`src/rtl/dac_pkg.sv`:
```
// Shared FSM state encoding and default timing constants for the DAC7611
// request scheduler.
package dac_pkg;

    localparam int DEF_DATA_W  = 12;
    localparam int DEF_HOLDOFF = 50;
    localparam int DEF_CLR_CYC = 4;
    localparam int DEF_BUSY_TO = 8;

    typedef enum logic [2:0] {
        ST_IDLE,
        ST_WAIT_BUSY,
        ST_WAIT_DONE,
        ST_HOLDOFF,
        ST_CLEAR
    } state_t;

    // Counter width for a count of n cycles (0 .. n-1), never narrower than 1 bit.
    function automatic int cnt_w(input int n);
        return (n > 1) ? $clog2(n) : 1;
    endfunction

endpackage

```
`src/rtl/dac_scheduler.sv`:
```
// Two-requester round-robin scheduler in front of a DAC7611 serializer:
// grants samples, issues clear pulses, and enforces an idle holdoff between transactions.
module dac_scheduler
    import dac_pkg::*;
#(
    parameter int DATA_W  = DEF_DATA_W,
    parameter int HOLDOFF = DEF_HOLDOFF,
    parameter int CLR_CYC = DEF_CLR_CYC,
    parameter int BUSY_TO = DEF_BUSY_TO
) (
    input  logic              clk_50M,
    input  logic              rst,
    input  logic              req0,
    input  logic              req1,
    input  logic [DATA_W-1:0] data0,
    input  logic [DATA_W-1:0] data1,
    output logic              ack0,
    output logic              ack1,
    input  logic              clr_req,
    output logic              clr_ack,
    output logic              dac_start,
    output logic [DATA_W-1:0] dac_data,
    output logic              dac_clr,
    input  logic              dac_busy,
    output logic              owner,
    output logic              err
);

    localparam int BUSY_W = cnt_w(BUSY_TO);
    localparam int HOLD_W = cnt_w(HOLDOFF);
    localparam int CLR_W  = cnt_w(CLR_CYC);

    localparam logic [BUSY_W-1:0] BUSY_LAST = BUSY_W'(BUSY_TO - 1);
    localparam logic [HOLD_W-1:0] HOLD_LAST = HOLD_W'(HOLDOFF - 1);
    localparam logic [CLR_W-1:0]  CLR_LAST  = CLR_W'(CLR_CYC - 1);

    state_t              state_reg, state_next;
    logic                ack0_reg, ack0_next;
    logic                ack1_reg, ack1_next;
    logic                clr_ack_reg, clr_ack_next;
    logic                start_reg, start_next;
    logic                dac_clr_reg, dac_clr_next;
    logic [DATA_W-1:0]   data_reg, data_next;
    logic                owner_reg, owner_next;
    logic                err_reg, err_next;
    logic [BUSY_W-1:0]   busy_cnt_reg, busy_cnt_next;
    logic [HOLD_W-1:0]   hold_cnt_reg, hold_cnt_next;
    logic [CLR_W-1:0]    clr_cnt_reg, clr_cnt_next;
    logic                grant;

    // On a tie the requester that was not served last wins; otherwise whoever asks.
    assign grant = (req0 && req1) ? ~owner_reg : req1;

    always_ff @(posedge clk_50M) begin
        if (rst) begin
            state_reg    <= ST_IDLE;
            ack0_reg     <= 1'b0;
            ack1_reg     <= 1'b0;
            clr_ack_reg  <= 1'b0;
            start_reg    <= 1'b0;
            dac_clr_reg  <= 1'b0;
            data_reg     <= '0;
            owner_reg    <= 1'b1;
            err_reg      <= 1'b0;
            busy_cnt_reg <= '0;
            hold_cnt_reg <= '0;
            clr_cnt_reg  <= '0;
        end else begin
            state_reg    <= state_next;
            ack0_reg     <= ack0_next;
            ack1_reg     <= ack1_next;
            clr_ack_reg  <= clr_ack_next;
            start_reg    <= start_next;
            dac_clr_reg  <= dac_clr_next;
            data_reg     <= data_next;
            owner_reg    <= owner_next;
            err_reg      <= err_next;
            busy_cnt_reg <= busy_cnt_next;
            hold_cnt_reg <= hold_cnt_next;
            clr_cnt_reg  <= clr_cnt_next;
        end
    end

    always_comb begin
        state_next    = state_reg;
        ack0_next     = 1'b0;
        ack1_next     = 1'b0;
        clr_ack_next  = 1'b0;
        start_next    = 1'b0;
        dac_clr_next  = dac_clr_reg;
        data_next     = data_reg;
        owner_next    = owner_reg;
        err_next      = err_reg;
        busy_cnt_next = busy_cnt_reg;
        hold_cnt_next = hold_cnt_reg;
        clr_cnt_next  = clr_cnt_reg;

        case (state_reg)
            ST_IDLE: begin
                if (clr_req) begin
                    state_next   = ST_CLEAR;
                    dac_clr_next = 1'b1;
                    clr_cnt_next = '0;
                end else if (req0 || req1) begin
                    state_next    = ST_WAIT_BUSY;
                    start_next    = 1'b1;
                    ack0_next     = ~grant;
                    ack1_next     = grant;
                    owner_next    = grant;
                    data_next     = grant ? data1 : data0;
                    busy_cnt_next = '0;
                end
            end

            ST_WAIT_BUSY: begin
                if (dac_busy) begin
                    state_next = ST_WAIT_DONE;
                end else if (busy_cnt_reg == BUSY_LAST) begin
                    err_next      = 1'b1;
                    state_next    = ST_HOLDOFF;
                    hold_cnt_next = '0;
                end else begin
                    busy_cnt_next = busy_cnt_reg + BUSY_W'(1);
                end
            end

            ST_WAIT_DONE: begin
                if (!dac_busy) begin
                    state_next    = ST_HOLDOFF;
                    hold_cnt_next = '0;
                end
            end

            ST_HOLDOFF: begin
                if (hold_cnt_reg == HOLD_LAST) begin
                    state_next = ST_IDLE;
                end else begin
                    hold_cnt_next = hold_cnt_reg + HOLD_W'(1);
                end
            end

            ST_CLEAR: begin
                // dac_clr drops and clr_ack pulses on the same edge that starts the holdoff.
                if (clr_cnt_reg == CLR_LAST) begin
                    dac_clr_next  = 1'b0;
                    clr_ack_next  = 1'b1;
                    state_next    = ST_HOLDOFF;
                    hold_cnt_next = '0;
                end else begin
                    clr_cnt_next = clr_cnt_reg + CLR_W'(1);
                end
            end

            default: begin
                state_next = ST_IDLE;
            end
        endcase
    end

    assign ack0      = ack0_reg;
    assign ack1      = ack1_reg;
    assign clr_ack   = clr_ack_reg;
    assign dac_start = start_reg;
    assign dac_clr   = dac_clr_reg;
    assign dac_data  = data_reg;
    assign owner     = owner_reg;
    assign err       = err_reg;

endmodule

```
`config.mk`:
```
export PLATFORM = asap7
export DESIGN_NAME = dac_scheduler
export DESIGN_NICKNAME = d
export VERILOG_FILES = /design/src/rtl/dac_pkg.sv /design/src/rtl/dac_scheduler.sv
export SDC_FILE = /design/constraint.sdc
export NUM_CORES = 1
export LEC_CHECK = 0
export ABC_AREA = 1
export BUFFER_PORTS_ARGS = -buffer_cell BUFx4_ASAP7_75t_R
export CORE_UTILIZATION = 56
export CORNER = WC
export DETAILED_ROUTE_END_ITERATION = 8
export PLACE_DENSITY = 0.93
export SYNTH_ARGS = -nofsm -noshare
export SYNTH_HDL_FRONTEND = slang
export SYNTH_SLANG_ARGS = --single-unit
```
`constraint.sdc`:
```
# times in ps, capacitances in fF
create_clock -name clk_50M -period 420 [get_ports clk_50M]
set_clock_uncertainty 15 [all_clocks]
set_input_delay 0 -clock clk_50M [delete_from_list [all_inputs] [get_ports clk_50M]]
set_output_delay 0 -clock clk_50M [all_outputs]
set_load 1 [all_outputs]
```
`asap7_excerpts/config.mk`:
```
# Some lines of asap7/config.mk
# The design's config.mk overrides what is set with ?=.
export DONT_USE_CELLS          = *x1p*_ASAP7* *xp*_ASAP7*
export DONT_USE_CELLS          += SDF* ICG*
export IO_PLACER_H             ?= M4
export IO_PLACER_V             ?= M5
export MIN_ROUTING_LAYER       ?= M2
export MIN_CLK_ROUTING_LAYER   ?= M4
export MAX_ROUTING_LAYER       ?= M7
```
`asap7_excerpts/tech.lef`:
```
# Some lines of asap7/lef/asap7_tech_1x_201209.lef
LAYER M1
  TYPE ROUTING ;
  DIRECTION VERTICAL ;
  PITCH 0.036 ;
  WIDTH 0.018 ;
END M1
LAYER M2
  TYPE ROUTING ;
  DIRECTION HORIZONTAL ;
  WIDTH 0.018 ;
  PITCH 0.045 0.036 ;
END M2
LAYER M3
  TYPE ROUTING ;
  DIRECTION VERTICAL ;
  PITCH 0.036 ;
  WIDTH 0.018 ;
END M3
LAYER M4
  TYPE ROUTING ;
  DIRECTION HORIZONTAL ;
  PITCH 0.048 ;
  WIDTH 0.024 ;
END M4
LAYER M5
  TYPE ROUTING ;
  DIRECTION VERTICAL ;
  PITCH 0.048 ;
  WIDTH 0.024 ;
END M5
LAYER M6
  TYPE ROUTING ;
  DIRECTION HORIZONTAL ;
  PITCH 0.064 ;
  WIDTH 0.032 ;
END M6
LAYER M7
  TYPE ROUTING ;
  DIRECTION VERTICAL ;
  PITCH 0.064 ;
  WIDTH 0.032 ;
  TYPE ROUTING ;
  DIRECTION VERTICAL ;
END M7
# Some lines of asap7/lef/asap7sc7p5t_28_R_1x_220121a.lef
SITE asap7sc7p5t
  CLASS CORE ;
  SIZE 0.054 BY 0.270 ;
END asap7sc7p5t
```
`asap7_excerpts/setRC.tcl`:
```
# Some lines of asap7/setRC.tcl
# Resistance in kohm and capacitance in fF, per um of wire. Final timing uses extracted values instead.
set_layer_rc -layer M2 -resistance 4.62311E-02 -capacitance 1.84542E-01
set_layer_rc -layer M3 -resistance 3.63251E-02 -capacitance 1.53955E-01
set_layer_rc -layer M4 -resistance 2.03083E-02 -capacitance 1.89434E-01
set_layer_rc -layer M5 -resistance 1.93005E-02 -capacitance 1.71593E-01
set_layer_rc -layer M6 -resistance 1.18619E-02 -capacitance 1.76146E-01
set_layer_rc -layer M7 -resistance 1.25311E-02 -capacitance 1.47030E-01
set_wire_rc -signal -resistance 3.23151E-02 -capacitance 1.73323E-01
set_wire_rc -clock -resistance 5.13971E-02 -capacitance 1.44549E-01
```
`asap7_excerpts/cells.lib`:
```
/* Excerpt of the cell library that the flow read, with its values unchanged. It holds, for a
   selection of cell families, the type with the most instances after synthesis (run 1). It also
   covers part of the worst setup path after layout (run 1). Delay tables are given for some arcs of
   that path, cut to the rows and columns near its slews and loads. Where several tables fit an
   arc's edges, the slowest sets its delay; tables that set no delay on this path are left out. The
   other tables are samples, cut to their first index points. Units and nominal conditions, the same
   in each file, are given once. Other cells, attributes and tables are omitted. */
/* asap7/lib/NLDM/asap7sc7p5t_AO_RVT_SS_nldm_211120.lib.gz */
library (asap7sc7p5t_AO_RVT_SS_nldm_211120) {
  delay_model : table_lookup;
  capacitive_load_unit (1,ff);
  leakage_power_unit : "1pW";
  time_unit : "1ps";
  voltage_unit : "1V";
  nom_temperature : 100;
  nom_voltage : 0.63;
  operating_conditions (PVT_0P63V_100C) {
    process : 1;
    temperature : 100;
    voltage : 0.63;
  }
  lu_table_template (delay_template_7x7_x1) {
    variable_1 : input_net_transition;
    variable_2 : total_output_net_capacitance;
  }
  cell (AOI21x1_ASAP7_75t_R) {
    area : 0.11664;
    leakage_power () {
      value : 1808.77;
    }
    pin (Y) {
      direction : output;
      function : "(!A1 * !B) + (!A2 * !B)";
      timing () {
        related_pin : "A2";
        timing_sense : negative_unate;
        timing_type : combinational;
        cell_rise (delay_template_7x7_x1) {
          index_1 ("10, 20, 40");
          index_2 ("0.36, 0.72");
          values ( \
            "13.9075, 16.2542", \
            "16.424, 18.8221", \
            "19.9613, 22.8421" \
          );
        }
      }
    }
    pin (A1) {
      direction : input;
      capacitance : 1.02945;
    }
    pin (A2) {
      direction : input;
      capacitance : 0.885352;
    }
    pin (B) {
      direction : input;
      capacitance : 1.06635;
    }
  }
}
/* asap7/lib/NLDM/asap7sc7p5t_INVBUF_RVT_SS_nldm_220122.lib.gz */
library (asap7sc7p5t_INVBUF_RVT_SS_nldm_211120) {
  cell (INVx1_ASAP7_75t_R) {
    area : 0.04374;
    leakage_power () {
      value : 707.158;
    }
    pin (Y) {
      direction : output;
      function : "!A";
    }
    pin (A) {
      direction : input;
      capacitance : 0.578766;
    }
  }
}
/* asap7/lib/NLDM/asap7sc7p5t_OA_RVT_SS_nldm_211120.lib.gz */
library (asap7sc7p5t_OA_RVT_SS_nldm_211120) {
  lu_table_template (delay_template_7x7_x1) {
    variable_1 : input_net_transition;
    variable_2 : total_output_net_capacitance;
  }
  cell (OAI21x1_ASAP7_75t_R) {
    area : 0.11664;
    pin (Y) {
      direction : output;
      function : "(!A1 * !A2) + (!B)";
      timing () {
        related_pin : "B";
        timing_sense : negative_unate;
        timing_type : combinational;
        when : "(!A1 * A2)";
        cell_fall (delay_template_7x7_x1) {
          index_1 ("20, 40");
          index_2 ("0.72, 1.44, 2.88, 5.76");
          values ( \
            "16.2831, 19.6217, 26.0018, 38.6751", \
            "21.2404, 25.5968, 32.918, 45.6785" \
          );
        }
      }
    }
    pin (A1) {
      direction : input;
      capacitance : 1.02824;
    }
    pin (A2) {
      direction : input;
      capacitance : 0.874367;
    }
    pin (B) {
      direction : input;
      capacitance : 1.16756;
    }
  }
}
/* asap7/lib/NLDM/asap7sc7p5t_SEQ_RVT_SS_nldm_220123.lib */
library (asap7sc7p5t_SEQ_RVT_SS_nldm_220123) {
  lu_table_template (delay_template_7x7) {
    variable_1 : input_net_transition;
    variable_2 : total_output_net_capacitance;
  }
  power_lut_template (passive_power_template_7x1) {
    variable_1 : input_transition_time;
  }
  cell (DFFHQNx1_ASAP7_75t_R) {
    area : 0.2916;
    leakage_power () {
      value : 3148.24;
    }
    pin (QN) {
      direction : output;
      function : "IQN";
    }
    pin (CLK) {
      direction : input;
      capacitance : 0.446638;
      internal_power () {
        when : "(!D * !QN)";
        fall_power (passive_power_template_7x1) {
          index_1 ("5, 10, 20");
          values ( \
            "0.451302, 0.449199, 0.445102" \
          );
        }
      }
    }
    pin (D) {
      direction : input;
      capacitance : 0.524726;
    }
    ff (IQN,IQNN) {
      clocked_on : "CLK";
      next_state : "!D";
    }
  }
  cell (DFFHQNx2_ASAP7_75t_R) {
    area : 0.30618;
    pin (QN) {
      direction : output;
      function : "IQN";
      timing () {
        related_pin : "CLK";
        timing_sense : non_unate;
        timing_type : rising_edge;
        cell_fall (delay_template_7x7) {
          index_1 ("40, 80");
          index_2 ("5.76, 11.52");
          values ( \
            "124.205, 145.336", \
            "134.878, 156.01" \
          );
        }
      }
    }
    pin (CLK) {
      direction : input;
      capacitance : 0.44817;
    }
    pin (D) {
      direction : input;
      capacitance : 0.52508;
    }
    ff (IQN,IQNN) {
      clocked_on : "CLK";
      next_state : "!D";
    }
  }
}
/* asap7/lib/NLDM/asap7sc7p5t_SIMPLE_RVT_SS_nldm_211120.lib.gz */
library (asap7sc7p5t_SIMPLE_RVT_SS_nldm_211120) {
  lu_table_template (delay_template_7x7_x1) {
    variable_1 : input_net_transition;
    variable_2 : total_output_net_capacitance;
  }
  cell (NAND2x1_ASAP7_75t_R) {
    area : 0.08748;
    leakage_power () {
      value : 1019.9;
    }
    pin (Y) {
      direction : output;
      function : "(!A) + (!B)";
      timing () {
        related_pin : "A";
        timing_sense : negative_unate;
        timing_type : combinational;
        cell_rise (delay_template_7x7_x1) {
          index_1 ("40, 80, 160");
          index_2 ("0.72, 1.44, 2.88");
          values ( \
            "27.0473, 32.5429, 42.1174", \
            "36.5192, 44.0199, 56.3233", \
            "49.6106, 59.9014, 76.6312" \
          );
        }
      }
    }
    pin (A) {
      direction : input;
      capacitance : 0.924899;
    }
    pin (B) {
      direction : input;
      capacitance : 0.924444;
    }
  }
  cell (NOR2x1_ASAP7_75t_R) {
    area : 0.08748;
    leakage_power () {
      value : 1352.53;
    }
    pin (Y) {
      direction : output;
      function : "(!A * !B)";
      timing () {
        related_pin : "B";
        timing_sense : negative_unate;
        timing_type : combinational;
        cell_rise (delay_template_7x7_x1) {
          index_1 ("20, 40, 80");
          index_2 ("1.44, 2.88, 5.76, 11.52");
          values ( \
            "21.2471, 30.6211, 48.9933, 85.4895", \
            "26.8619, 36.9603, 55.316, 91.9271", \
            "33.7926, 47.462, 68.3238, 104.858" \
          );
        }
      }
    }
    pin (A) {
      direction : input;
      capacitance : 0.940205;
    }
    pin (B) {
      direction : input;
      capacitance : 0.955654;
    }
  }
}
```
The excerpt's cells in the synthesized netlist (run 1).
Cells by type: INVx1 (count 41, area of all instances 1.793 um2); DFFHQNx1 (count 33, area of all instances 9.623 um2); NAND2x1 (count 27, area of all instances 2.362 um2); AOI21x1 (count 23, area of all instances 2.683 um2); NOR2x1 (count 21, area of all instances 1.837 um2); OAI21x1 (count 15, area of all instances 1.750 um2); other types (23) (count 86, area of all instances 10.177 um2); total (count 246, area of all instances 30.224 um2).

Slew, load and delay along the final worst setup path (run 1). Extracted parasitics: loads include the wires, and delays are computed at the effective capacitance, not at the whole load.

Kind: register -> register. Launch clock arrival: 73.7 ps.

Arc by arc: DFFHQNx2 (timing arc CLK -> QN, edges rise -> fall, input wire delay 0.0 ps, slew at the input 45.9 ps, load capacitance 7.85 fF, arc delay 133.3 ps, output arrival 207.0 ps); NAND3x2 (timing arc C -> Y, edges fall -> rise, input wire delay 0.3 ps, slew at the input 76.6 ps, load capacitance 3.86 fF, arc delay 54.5 ps, output arrival 261.8 ps); INVx1 (timing arc A -> Y, edges rise -> fall, input wire delay 0.1 ps, slew at the input 58.3 ps, load capacitance 3.51 fF, arc delay 40.8 ps, output arrival 302.6 ps); NAND2x1 (timing arc A -> Y, edges fall -> rise, input wire delay 0.2 ps, slew at the input 48.1 ps, load capacitance 1.24 fF, arc delay 33.2 ps, output arrival 336.1 ps); OAI21x1 (timing arc B -> Y, edges rise -> fall, input wire delay 0.1 ps, slew at the input 35.6 ps, load capacitance 1.92 fF, arc delay 26.6 ps, output arrival 362.8 ps); NOR2x1 (timing arc B -> Y, edges fall -> rise, input wire delay 0.1 ps, slew at the input 32.5 ps, load capacitance 3.12 fF, arc delay 36.0 ps, output arrival 398.8 ps); NAND2x1 (timing arc B -> Y, edges rise -> fall, input wire delay 0.3 ps, slew at the input 54.0 ps, load capacitance 1.21 fF, arc delay 23.2 ps, output arrival 422.3 ps); AOI21x1 (timing arc A2 -> Y, edges fall -> rise, input wire delay 0.1 ps, slew at the input 25.8 ps, load capacitance 0.68 fF, arc delay 19.7 ps, output arrival 442.1 ps).

Arrival time: 442.2 ps. Required time: 455.4 ps. Path slack: 13.2 ps.

==> results of run 1 <==
-- cells in the mapped netlist (all sizes together) --
cell	count
AND2	13
AND3	1
AND4	1
AO21	10
AO22	1
AOI21	23
BUF	9
DFFHQN	33
INV	46
NAND2	28
NAND3	10
NOR2	25
NOR3	5
OA21	16
OA211	1
OAI21	15
OAI22	6
OR2	1
OR3	1
XNOR2	1
-- what timing repair did --
| action | in CTS | in global routing |
|---|---|---|
| gates resized for setup | 1 | 0 |
| setup buffers | 0 | 1 |
| endpoints found under the hold margin | 26 | 0 |
| setup endpoints to repair | 2 | 2 |
| hold buffers | 39 | 0 |
-- worst max-delay path: cells and delay by family (launching register included) --
family          cells  cell delay [ps]
simple gates        4              147
flops               1              133
compound gates      2               46
buf+inv             1               41
-- path summary, 6_finish.rpt --
check | startpoint | end | slack, ps | cells after the start
hold reg to reg | dac_data[8]$_SDFFE_PP0P_ | dac_data[8]$_SDFFE_PP0P_ | 62 | 1
hold / removal | data0[3] | dac_data[3]$_SDFFE_PP0P_ | 7 | 4
setup / recovery | state_reg[0]$_SDFFE_PP0P_ | busy_cnt_reg[2]$_SDFFE_PP0P_ | 13 | 7
setup reg to reg | state_reg[0]$_SDFFE_PP0P_ | busy_cnt_reg[2]$_SDFFE_PP0P_ | 13 | 7
-- cell usage in the layout (no fill, tap or decap), drive strengths merged, types with 5 or more instances in the layout --
cell | netlist | routed
NOR3 | 5 | 5
NOR2 | 25 | 25
AOI21 | 23 | 23
BUF | 9 | 101
OAI22 | 6 | 6
OAI21 | 15 | 15
OA21 | 16 | 16
NAND2 | 28 | 28
AND2 | 13 | 13
DFFHQN | 33 | 33
AO21 | 10 | 10
NAND3 | 10 | 10
INV | 46 | 46
-- report_power, final --
part	switching, mW	total (mW)	internal [mW]
Sequential	0.00869	0.104	0.0956
Combinational	0.102	0.175	0.0723
Clock	0.0227	0.0374	0.0147
-- stage by stage --
step / worst slack (ps) / instances / cell area, um2
after global routing: 1.03 / 390 / 39.5
after global placement: 15.4 / 343 / 36.0
after CTS: 9.95 / 389 / 39.4
final: 13.2 / 390 / 39.5
after floorplan: 58.6 / 246 / 30.2
after detailed placement: 5.20 / 343 / 36.0
-- cell type report --
class,instances,area (um2),share of cell area (%)
multi-input combinational,158,17.3,43.9
sequential,33,9.64,24.4
timing repair buffer,94,8.28,21.0
inverter,46,2.16,5.47
tap,52,1.52,3.84
clock buffer,7,0.554,1.40
-- layer usage --
| metal | vias to the layer above | wire, um |
|---|---|---|
| M1 | 962 | - |
| M2 | 1194 | 210 |
| M3 | 137 | 321 |
| M4 | 22 | 75 |
| M5 | 0 | 16 |
| M6 | 0 | 0 |
| M7 | - | 0 |
-- kinds of logic (layout without fill, tap and decap cells) --
group           count (synthesis)  count (layout)  synth area share, %
simple gates                   85              85                 30.1
compound gates                 72              72                 26.7
buf+inv                        55             147                 10.9
flops                          33              33                 31.8
xor+xnor                        1               1                0.531
==> impl_metrics.json, run 1 <==
{
  "rsz0062_at_grt": "false",
  "grt_pass1_vias": 2365,
  "clkTransAtPathRegs_ps": 46,
  "numCtsBuffers": 5,
  "syn_area_um2": 30.2,
  "synth_area_leaders": "DFFHQNx1 32%, AOI21x1 8.9%, NAND2x1 7.8%",
  "layout_min_cycle_time_ps": 407,
  "drt-total-wl_um": 624,
  "drt_iter0_markers": 9,
  "grt_max_degree": 14,
  "arrival_ps": 442,
  "dr.pass1.iters": 2,
  "yosysSeqAreaShare_pct": 31.8,
  "grt_usage_pct": 9.41,
  "crit_type": "reg -> reg",
  "via_count": 2315,
  "route.detailed.drc": 0,
  "p_total_uw": 316,
  "hold_path.class": "in -> reg",
  "synth_nets": 276,
  "slowest_delay_ps": 133,
  "syn_avg_cell_area_um2": 0.123,
  "maxSlewViolCount": 0,
  "synth_warnings": 1,
  "cts_sinks": 33,
  "ys_seq_elements": 33,
  "crit_path_max_fanout": 7,
  "nets": 368,
  "clockBufferDepth": 2,
  "core_area_um2": 51.2,
  "p_leak_nw": 490,
  "floorplan.rows": 26,
  "n_fill_cell": 204,
  "cp-start-kind": "flop",
  "grt_util_m2_pct": 18.3,
  "critPathRequiredTime_ps": 455,
  "postLayoutCoreUtil_pct": 77.1,
  "dieWidth_um": 9.35,
  "critPathSlowestCell": "DFFHQNx2",
  "syn_to_final_growth_pct": 30.6,
  "synth_top_area_share_pct": 31.8,
  "io_buffers": 48,
  "final.setup.tns_ps": 0,
  "clock_latency_ps": 74,
  "postRouteAntennaNets": 0,
  "dp_hpwl_um": 414,
  "use_m4_pct": 4.78,
  "cts_tree": "built",
  "drv_cap": 0,
  "holdWs_ps": 6.88,
  "ys_types": 29,
  "powerDensity_nw_per_um2": 8020,
  "synth_top_cell_by_area": "DFFHQNx1",
  "setup_violations": 0,
  "die_h_um": 9.35,
  "die-area_um2": 87.3,
  "hold_viol": 0,
  "crit_top_cell": "NAND2x1",
  "grt_pass1_wl_um": 1060,
  "synthCells": 246,
  "cp_cell_sequence": "NAND3x2 > INVx1 > NAND2x1 > OAI21x1 > NOR2x1 > NAND2x1 > AOI21x1",
  "worst_slew_pin_slew_ps": 138,
  "clockRootBuffer": "BUFx2",
  "slew_headroom_pct": 56.9,
  "period_share_pct": 96.9,
  "status": "completed",
  "io_pins": 49,
  "htree_levels": 2,
  "avgViaCountPerCell": 5.94,
  "diodes": 0,
  "floorplan.initialDensity_pct": 59.1,
  "busiest_layer": "M3",
  "overflow": 0,
  "max_freq_mhz": 2460,
  "wl_per_cell_um": 1.60,
  "largest_reg_flops": 12,
  "worst_setup_path_end_kind": "flop",
  "place.gp.congestion": 0.534,
  "drive_above_1_share_pct": 43.2,
  "use_m3_pct": 20.1,
  "max-vdd-ir-drop_uv": 2140
}
Note: power is estimated with default switching activity, not from simulation.
==> inputs of run 2 (changes only) <==
--- a/config.mk
+++ b/config.mk
@@ -7,10 +7,11 @@
 export LEC_CHECK = 0
 export ABC_AREA = 1
 export BUFFER_PORTS_ARGS = -buffer_cell BUFx4_ASAP7_75t_R
-export CORE_UTILIZATION = 56
+export CAP_MARGIN = 20
+export CORE_UTILIZATION = 60
 export CORNER = WC
 export DETAILED_ROUTE_END_ITERATION = 8
-export PLACE_DENSITY = 0.93
+export PLACE_DENSITY = 0.95
 export SYNTH_ARGS = -nofsm -noshare
 export SYNTH_HDL_FRONTEND = slang
 export SYNTH_SLANG_ARGS = --single-unit
==> constraint.sdc (replaced) <==
# times in ps, capacitances in fF
create_clock -name clk_50M -period 520 [get_ports clk_50M]
set_clock_uncertainty 15 [all_clocks]
set_input_delay 0 -clock clk_50M [delete_from_list [all_inputs] [get_ports clk_50M]]
set_output_delay 0 -clock clk_50M [all_outputs]
set_load 1 [all_outputs]
==> run 2 against run 1 <==
Worst hold slack got worse by 2.7 ps. Routed wire length grew 10%. Combinational power fell by 23%. Final area fell by 1.2%. Sequential power down 12%. Highest routed layer unchanged. Maximum frequency shrank 13%. Clock-buffer cell count stayed put.
==> impl_metrics.json, run 2 (synthesized netlist as in run 1, its figures left out) <==
{
  "status": "completed",
  "via_count": 2393,
  "postLayoutCoreUtil_pct": 82.3,
  "instances_no_fill": 383,
  "crit_type": "reg -> reg",
  "postPlaceCellArea_um2": 35.6,
  "grt_usage_pct": 11.2,
  "crit_path_max_fanout": 9,
  "grt_max_degree": 14,
  "final_area_um2": 39.0,
  "powerDensity_nw_per_um2": 6640,
  "clock_latency_ps": 77,
  "cp-start-kind": "flop",
  "clkTransAtPathRegs_ps": 51,
  "drv_cap": 0,
  "avgViaCountPerCell": 6.25,
  "final_cell_mix": "48 x BUFx4, 46 x BUFx2, 41 x INVx1",
  "layout_min_cycle_time_ps": 465,
  "mostFrequentLayoutCell": "BUFx4",
  "hold_viol": 0,
  "cts_tree": "built",
  "die_h_um": 9.10,
  "postRouteAntennaNets": 0,
  "clockBufferDepth": 2,
  "p_leak_nw": 486,
  "slew_headroom_pct": 39.3,
  "n_fill_cell": 180,
  "worst_slew_pin_slew_ps": 194,
  "diodes": 0,
  "grt_pass1_wl_um": 1120,
  "die-area_um2": 82.8,
  "dr.pass1.iters": 4,
  "syn_to_final_growth_pct": 29.0,
  "m3_length_um": 353,
  "floorplan.initialDensity_pct": 63.8,
  "dp_hpwl_um": 430,
  "period_share_pct": 89.5,
  "max_freq_mhz": 2150,
  "overflow": 0,
  "drt_iter0_markers": 9,
  "maxSlewViolCount": 0,
  "max-vdd-ir-drop_uv": 1810,
  "multiInputGateArea_um2": 17.3,
  "final.setup.tns_ps": 0,
  "worst_setup_path_end_kind": "flop",
  "numCtsBuffers": 5,
  "ctsHoldBuffers": 37,
  "arrival_ps": 508,
  "grt_pass1_vias": 2413,
  "p_total_uw": 259,
  "drt-total-wl_um": 688,
  "io_pins": 49,
  "wl_m2_um": 224,
  "io_buffers": 48,
  "cts_sinks": 33,
  "cts_resized": 0,
  "clockRootBuffer": "BUFx2",
  "reg2reg_slack_ps": 55,
  "drive_above_1_share_pct": 42.0,
  "dr_wl_m4_um": 91,
  "largest_reg_flops": 12,
  "place.gp.congestion": 0.522,
  "dieWidth_um": 9.10,
  "dp_cells": 337,
  "core_area_um2": 47.4,
  "floorplan.rows": 25,
  "htree_levels": 2,
  "wl_per_cell_um": 1.80,
  "rsz0062_at_grt": "false",
  "cts_setup_buffers": 0,
  "setup_violations": 0,
  "critPathRequiredTime_ps": 563,
  "regArea_um2": 9.62,
  "route.detailed.drc": 0,
  "hold_path.class": "in -> reg",
  "nets": 362
}
## run 2: cell type report
class / count / area share, %
Multi-Input combinational cell: 158 / 44.4
Sequential cell: 33 / 24.7
Timing Repair Buffer: 88 / 20.0
Inverter: 46 / 5.53
Tap cell: 50 / 3.74
Clock buffer: 7 / 1.42
Clock inverter: 1 / 0.187
## run 2: path summary, 6_finish.rpt
check,from,endpoint,cells past startpoint
setup / recovery,state_reg[0]$_SDFFE_PP0P_,dac_data[9]$_SDFFE_PP0P_,6
setup reg to reg,state_reg[0]$_SDFFE_PP0P_,dac_data[9]$_SDFFE_PP0P_,6
hold / removal,data0[4],dac_data[4]$_SDFFE_PP0P_,4
hold reg to reg,busy_cnt_reg[2]$_SDFFE_PP0P_,busy_cnt_reg[2]$_SDFFE_PP0P_,1
## run 2: stage by stage
| stage | setup WS [ps] | hold WS, ps |
|---|---|---|
| after global routing | 37.5 | 0.907 |
| after global placement | 86.3 | 36.2 |
| after detailed placement | 77.9 | 36.9 |
| after CTS | 65.2 | 1.89 |
| final | 54.7 | 4.21 |
| after floorplan | 159 | -2.43 |
## run 2: where the power goes
group          internal (mW)  switching, mW  total, mW
clock network         0.0125         0.0209     0.0334
logic                 0.0573         0.0764      0.134
registers             0.0770         0.0146     0.0916
total                  0.147          0.112      0.259
## run 2: worst max-delay path: stages, from the launching register on
cell      delay, ps
DFFHQNx1        150
NAND3x2          71
NOR2x2           53
NOR2x1           43
INVx2            46
OAI22x1          28
BUFx2            37
## run 2: metal layers
metal,track usage [%],vias to the layer above,part of all wire [%]
M1,-,951,-
M2,21.0,1245,33
M3,24.1,159,51
M4,6.62,38,13
M5,2.36,0,2.6
M6,0,0,0
M7,0,-,0
==> inputs of run 3 (changes only) <==
--- a/config.mk
+++ b/config.mk
@@ -8,6 +8,7 @@
 export ABC_AREA = 1
 export BUFFER_PORTS_ARGS = -buffer_cell BUFx4_ASAP7_75t_R
 export CAP_MARGIN = 20
+export CORE_MARGIN = 2
 export CORE_UTILIZATION = 60
 export CORNER = WC
 export DETAILED_ROUTE_END_ITERATION = 8
==> run 3 against run 2 <==
Utilization increased by 0.37 points. Worst setup slack got worse by 8.7 ps. Combinational power about the same. Critical path type unchanged. Critical endpoint is now dac_data[7]$_SDFFE_PP0P_. Largest cell class unchanged. Largest power group unchanged. Highest routed layer unchanged.
==> impl_metrics.json, run 3 (synthesized netlist as in run 1, its figures left out) <==
{
  "crit_type": "reg -> reg",
  "floorplan.initialDensity_pct": 63.8,
  "status": "completed",
  "critPathRequiredTime_ps": 562,
  "drt_iter0_markers": 48,
  "postLayoutCoreUtil_pct": 82.7,
  "rsz0062_at_grt": "false",
  "cts_resized": 0,
  "postRouteAntennaNets": 0,
  "overflow": 0,
  "holdWs_ps": 6.77,
  "wl_per_cell_um": 1.89,
  "syn_to_final_growth_pct": 29.6,
  "grt_pass1_wl_um": 1150,
  "max-vdd-ir-drop_uv": 1820,
  "cts_sinks": 33,
  "floorplan.rows": 25,
  "grt_max_degree": 14,
  "htree_levels": 2,
  "mostFrequentLayoutCell": "BUFx4",
  "slew_headroom_pct": 38.8,
  "clock_latency_ps": 76,
  "grt_pass1_vias": 2354,
  "numCtsBuffers": 5,
  "via_count": 2380,
  "layout_min_cycle_time_ps": 474,
  "diodes": 0,
  "critPathSlowestCell": "DFFHQNx1",
  "dr.pass1.iters": 3,
  "period_share_pct": 91.2,
  "core_area_um2": 47.4,
  "io_pins": 49,
  "clockRootBuffer": "BUFx2",
  "cp-start-kind": "flop",
  "route.detailed.drc": 0,
  "hold_viol": 0,
  "slowest_delay_ps": 150,
  "dp_hpwl_um": 477,
  "drv_cap": 0,
  "io_buffers": 48,
  "drive_above_1_share_pct": 42.0,
  "cts_tree": "built",
  "die_h_um": 11.1,
  "clockBufferDepth": 2,
  "drt-total-wl_um": 723,
  "clkTransAtPathRegs_ps": 49,
  "final_cell_mix": "48 x BUFx4, 45 x BUFx2, 41 x INVx1",
  "worst_setup_path_end_kind": "flop",
  "final.setup.tns_ps": 0,
  "powerDensity_nw_per_um2": 6770,
  "p_total_uw": 265,
  "grt_usage_pct": 7.29,
  "dieWidth_um": 11.1,
  "setup_violations": 0,
  "crit_path_max_fanout": 9,
  "p_leak_nw": 491,
  "arrival_ps": 516,
  "hold_path.class": "in -> reg",
  "cp_cell_sequence": "NAND3x2 > NOR2x2 > NOR2x1 > INVx2 > OAI22x1 > BUFx2",
  "die-area_um2": 123,
  "largest_reg_flops": 12,
  "nets": 362,
  "maxSlewViolCount": 0,
  "place.gp.congestion": 0.561,
  "avgViaCountPerCell": 6.21,
  "worst_slew_pin_slew_ps": 196,
  "max_freq_mhz": 2110
}
==> run 3: changes by cell type in the layout (fill, tap and decap cells not counted) <==
| cell | change |
|---|---|
| BUFx10 | +1 |
| BUFx2 | -1 |
| BUFx4f | +1 |
| INVx3 | -1 |
==> run 3: path summary, 6_finish.rpt <==
path                                                 from                        to  slack (ps)  cells past startpoint
worst max-delay path            state_reg[0]$_SDFFE_PP0P_  dac_data[7]$_SDFFE_PP0P_          46                      6
worst min-delay path                             data0[0]  dac_data[0]$_SDFFE_PP0P_           7                      4
worst max register to register  state_reg[0]$_SDFFE_PP0P_  dac_data[7]$_SDFFE_PP0P_          46                      6
worst min register to register         owner$_SDFFE_PP1P_        owner$_SDFFE_PP1P_          66                      1
==> run 3: per-layer routing <==
| layer | track usage [%] | wire, um |
|---|---|---|
| M2 | 12.7 | 232 |
| M3 | 15.1 | 353 |
| M4 | 5.90 | 113 |
| M5 | 1.81 | 23 |
| M6 | 0 | 0 |
| M7 | 0 | 0 |
==> run 3: what timing repair did <==
| item | 4_1_cts | 5_1_grt |
|---|---|---|
| setup buffers | 0 | 0 |
| endpoints found under the hold margin | 26 | 0 |
| endpoints found under the setup margin | 0 | 0 |
| hold buffers | 37 | 0 |
==> run 3: through the flow <==
step | setup WS (ps) | cells | cell area (um2)
2_1_floorplan | 159 | 246 | 30.2
3_3_place_gp | 97.2 | 338 | 35.7
3_5_place_dp | 89.5 | 338 | 35.7
4_1_cts | 61.6 | 383 | 39.2
5_1_grt | 35.2 | 383 | 39.2
6_report | 46.0 | 383 | 39.2
==> run 3: power by group <==
part | total [mW] | switching (mW) | leakage, nW | internal [mW]
combinational | 0.137 | 0.0794 | 391 | 0.0573
sequential | 0.0886 | 0.0115 | 87.3 | 0.0770
clock | 0.0395 | 0.0201 | 12.7 | 0.0194
==> run 3: critical path: cells and delay by family, from the launching register on <==
family	cells	cell delay [ps]
buffers and inverters	2	85
AOI/OAI and AO/OA	1	32
DFF	1	150
and+or+nand+nor	3	169
==> run 3: layout make-up <==
cell class | instances | area (um2)
Multi-Input combinational cell | 158 | 17.3
Clock buffer | 8 | 0.802
Fill cell | 181 | 8.21
Tap cell | 50 | 1.46
Sequential cell | 33 | 9.62
Timing Repair Buffer | 88 | 7.81
Inverter | 46 | 2.16
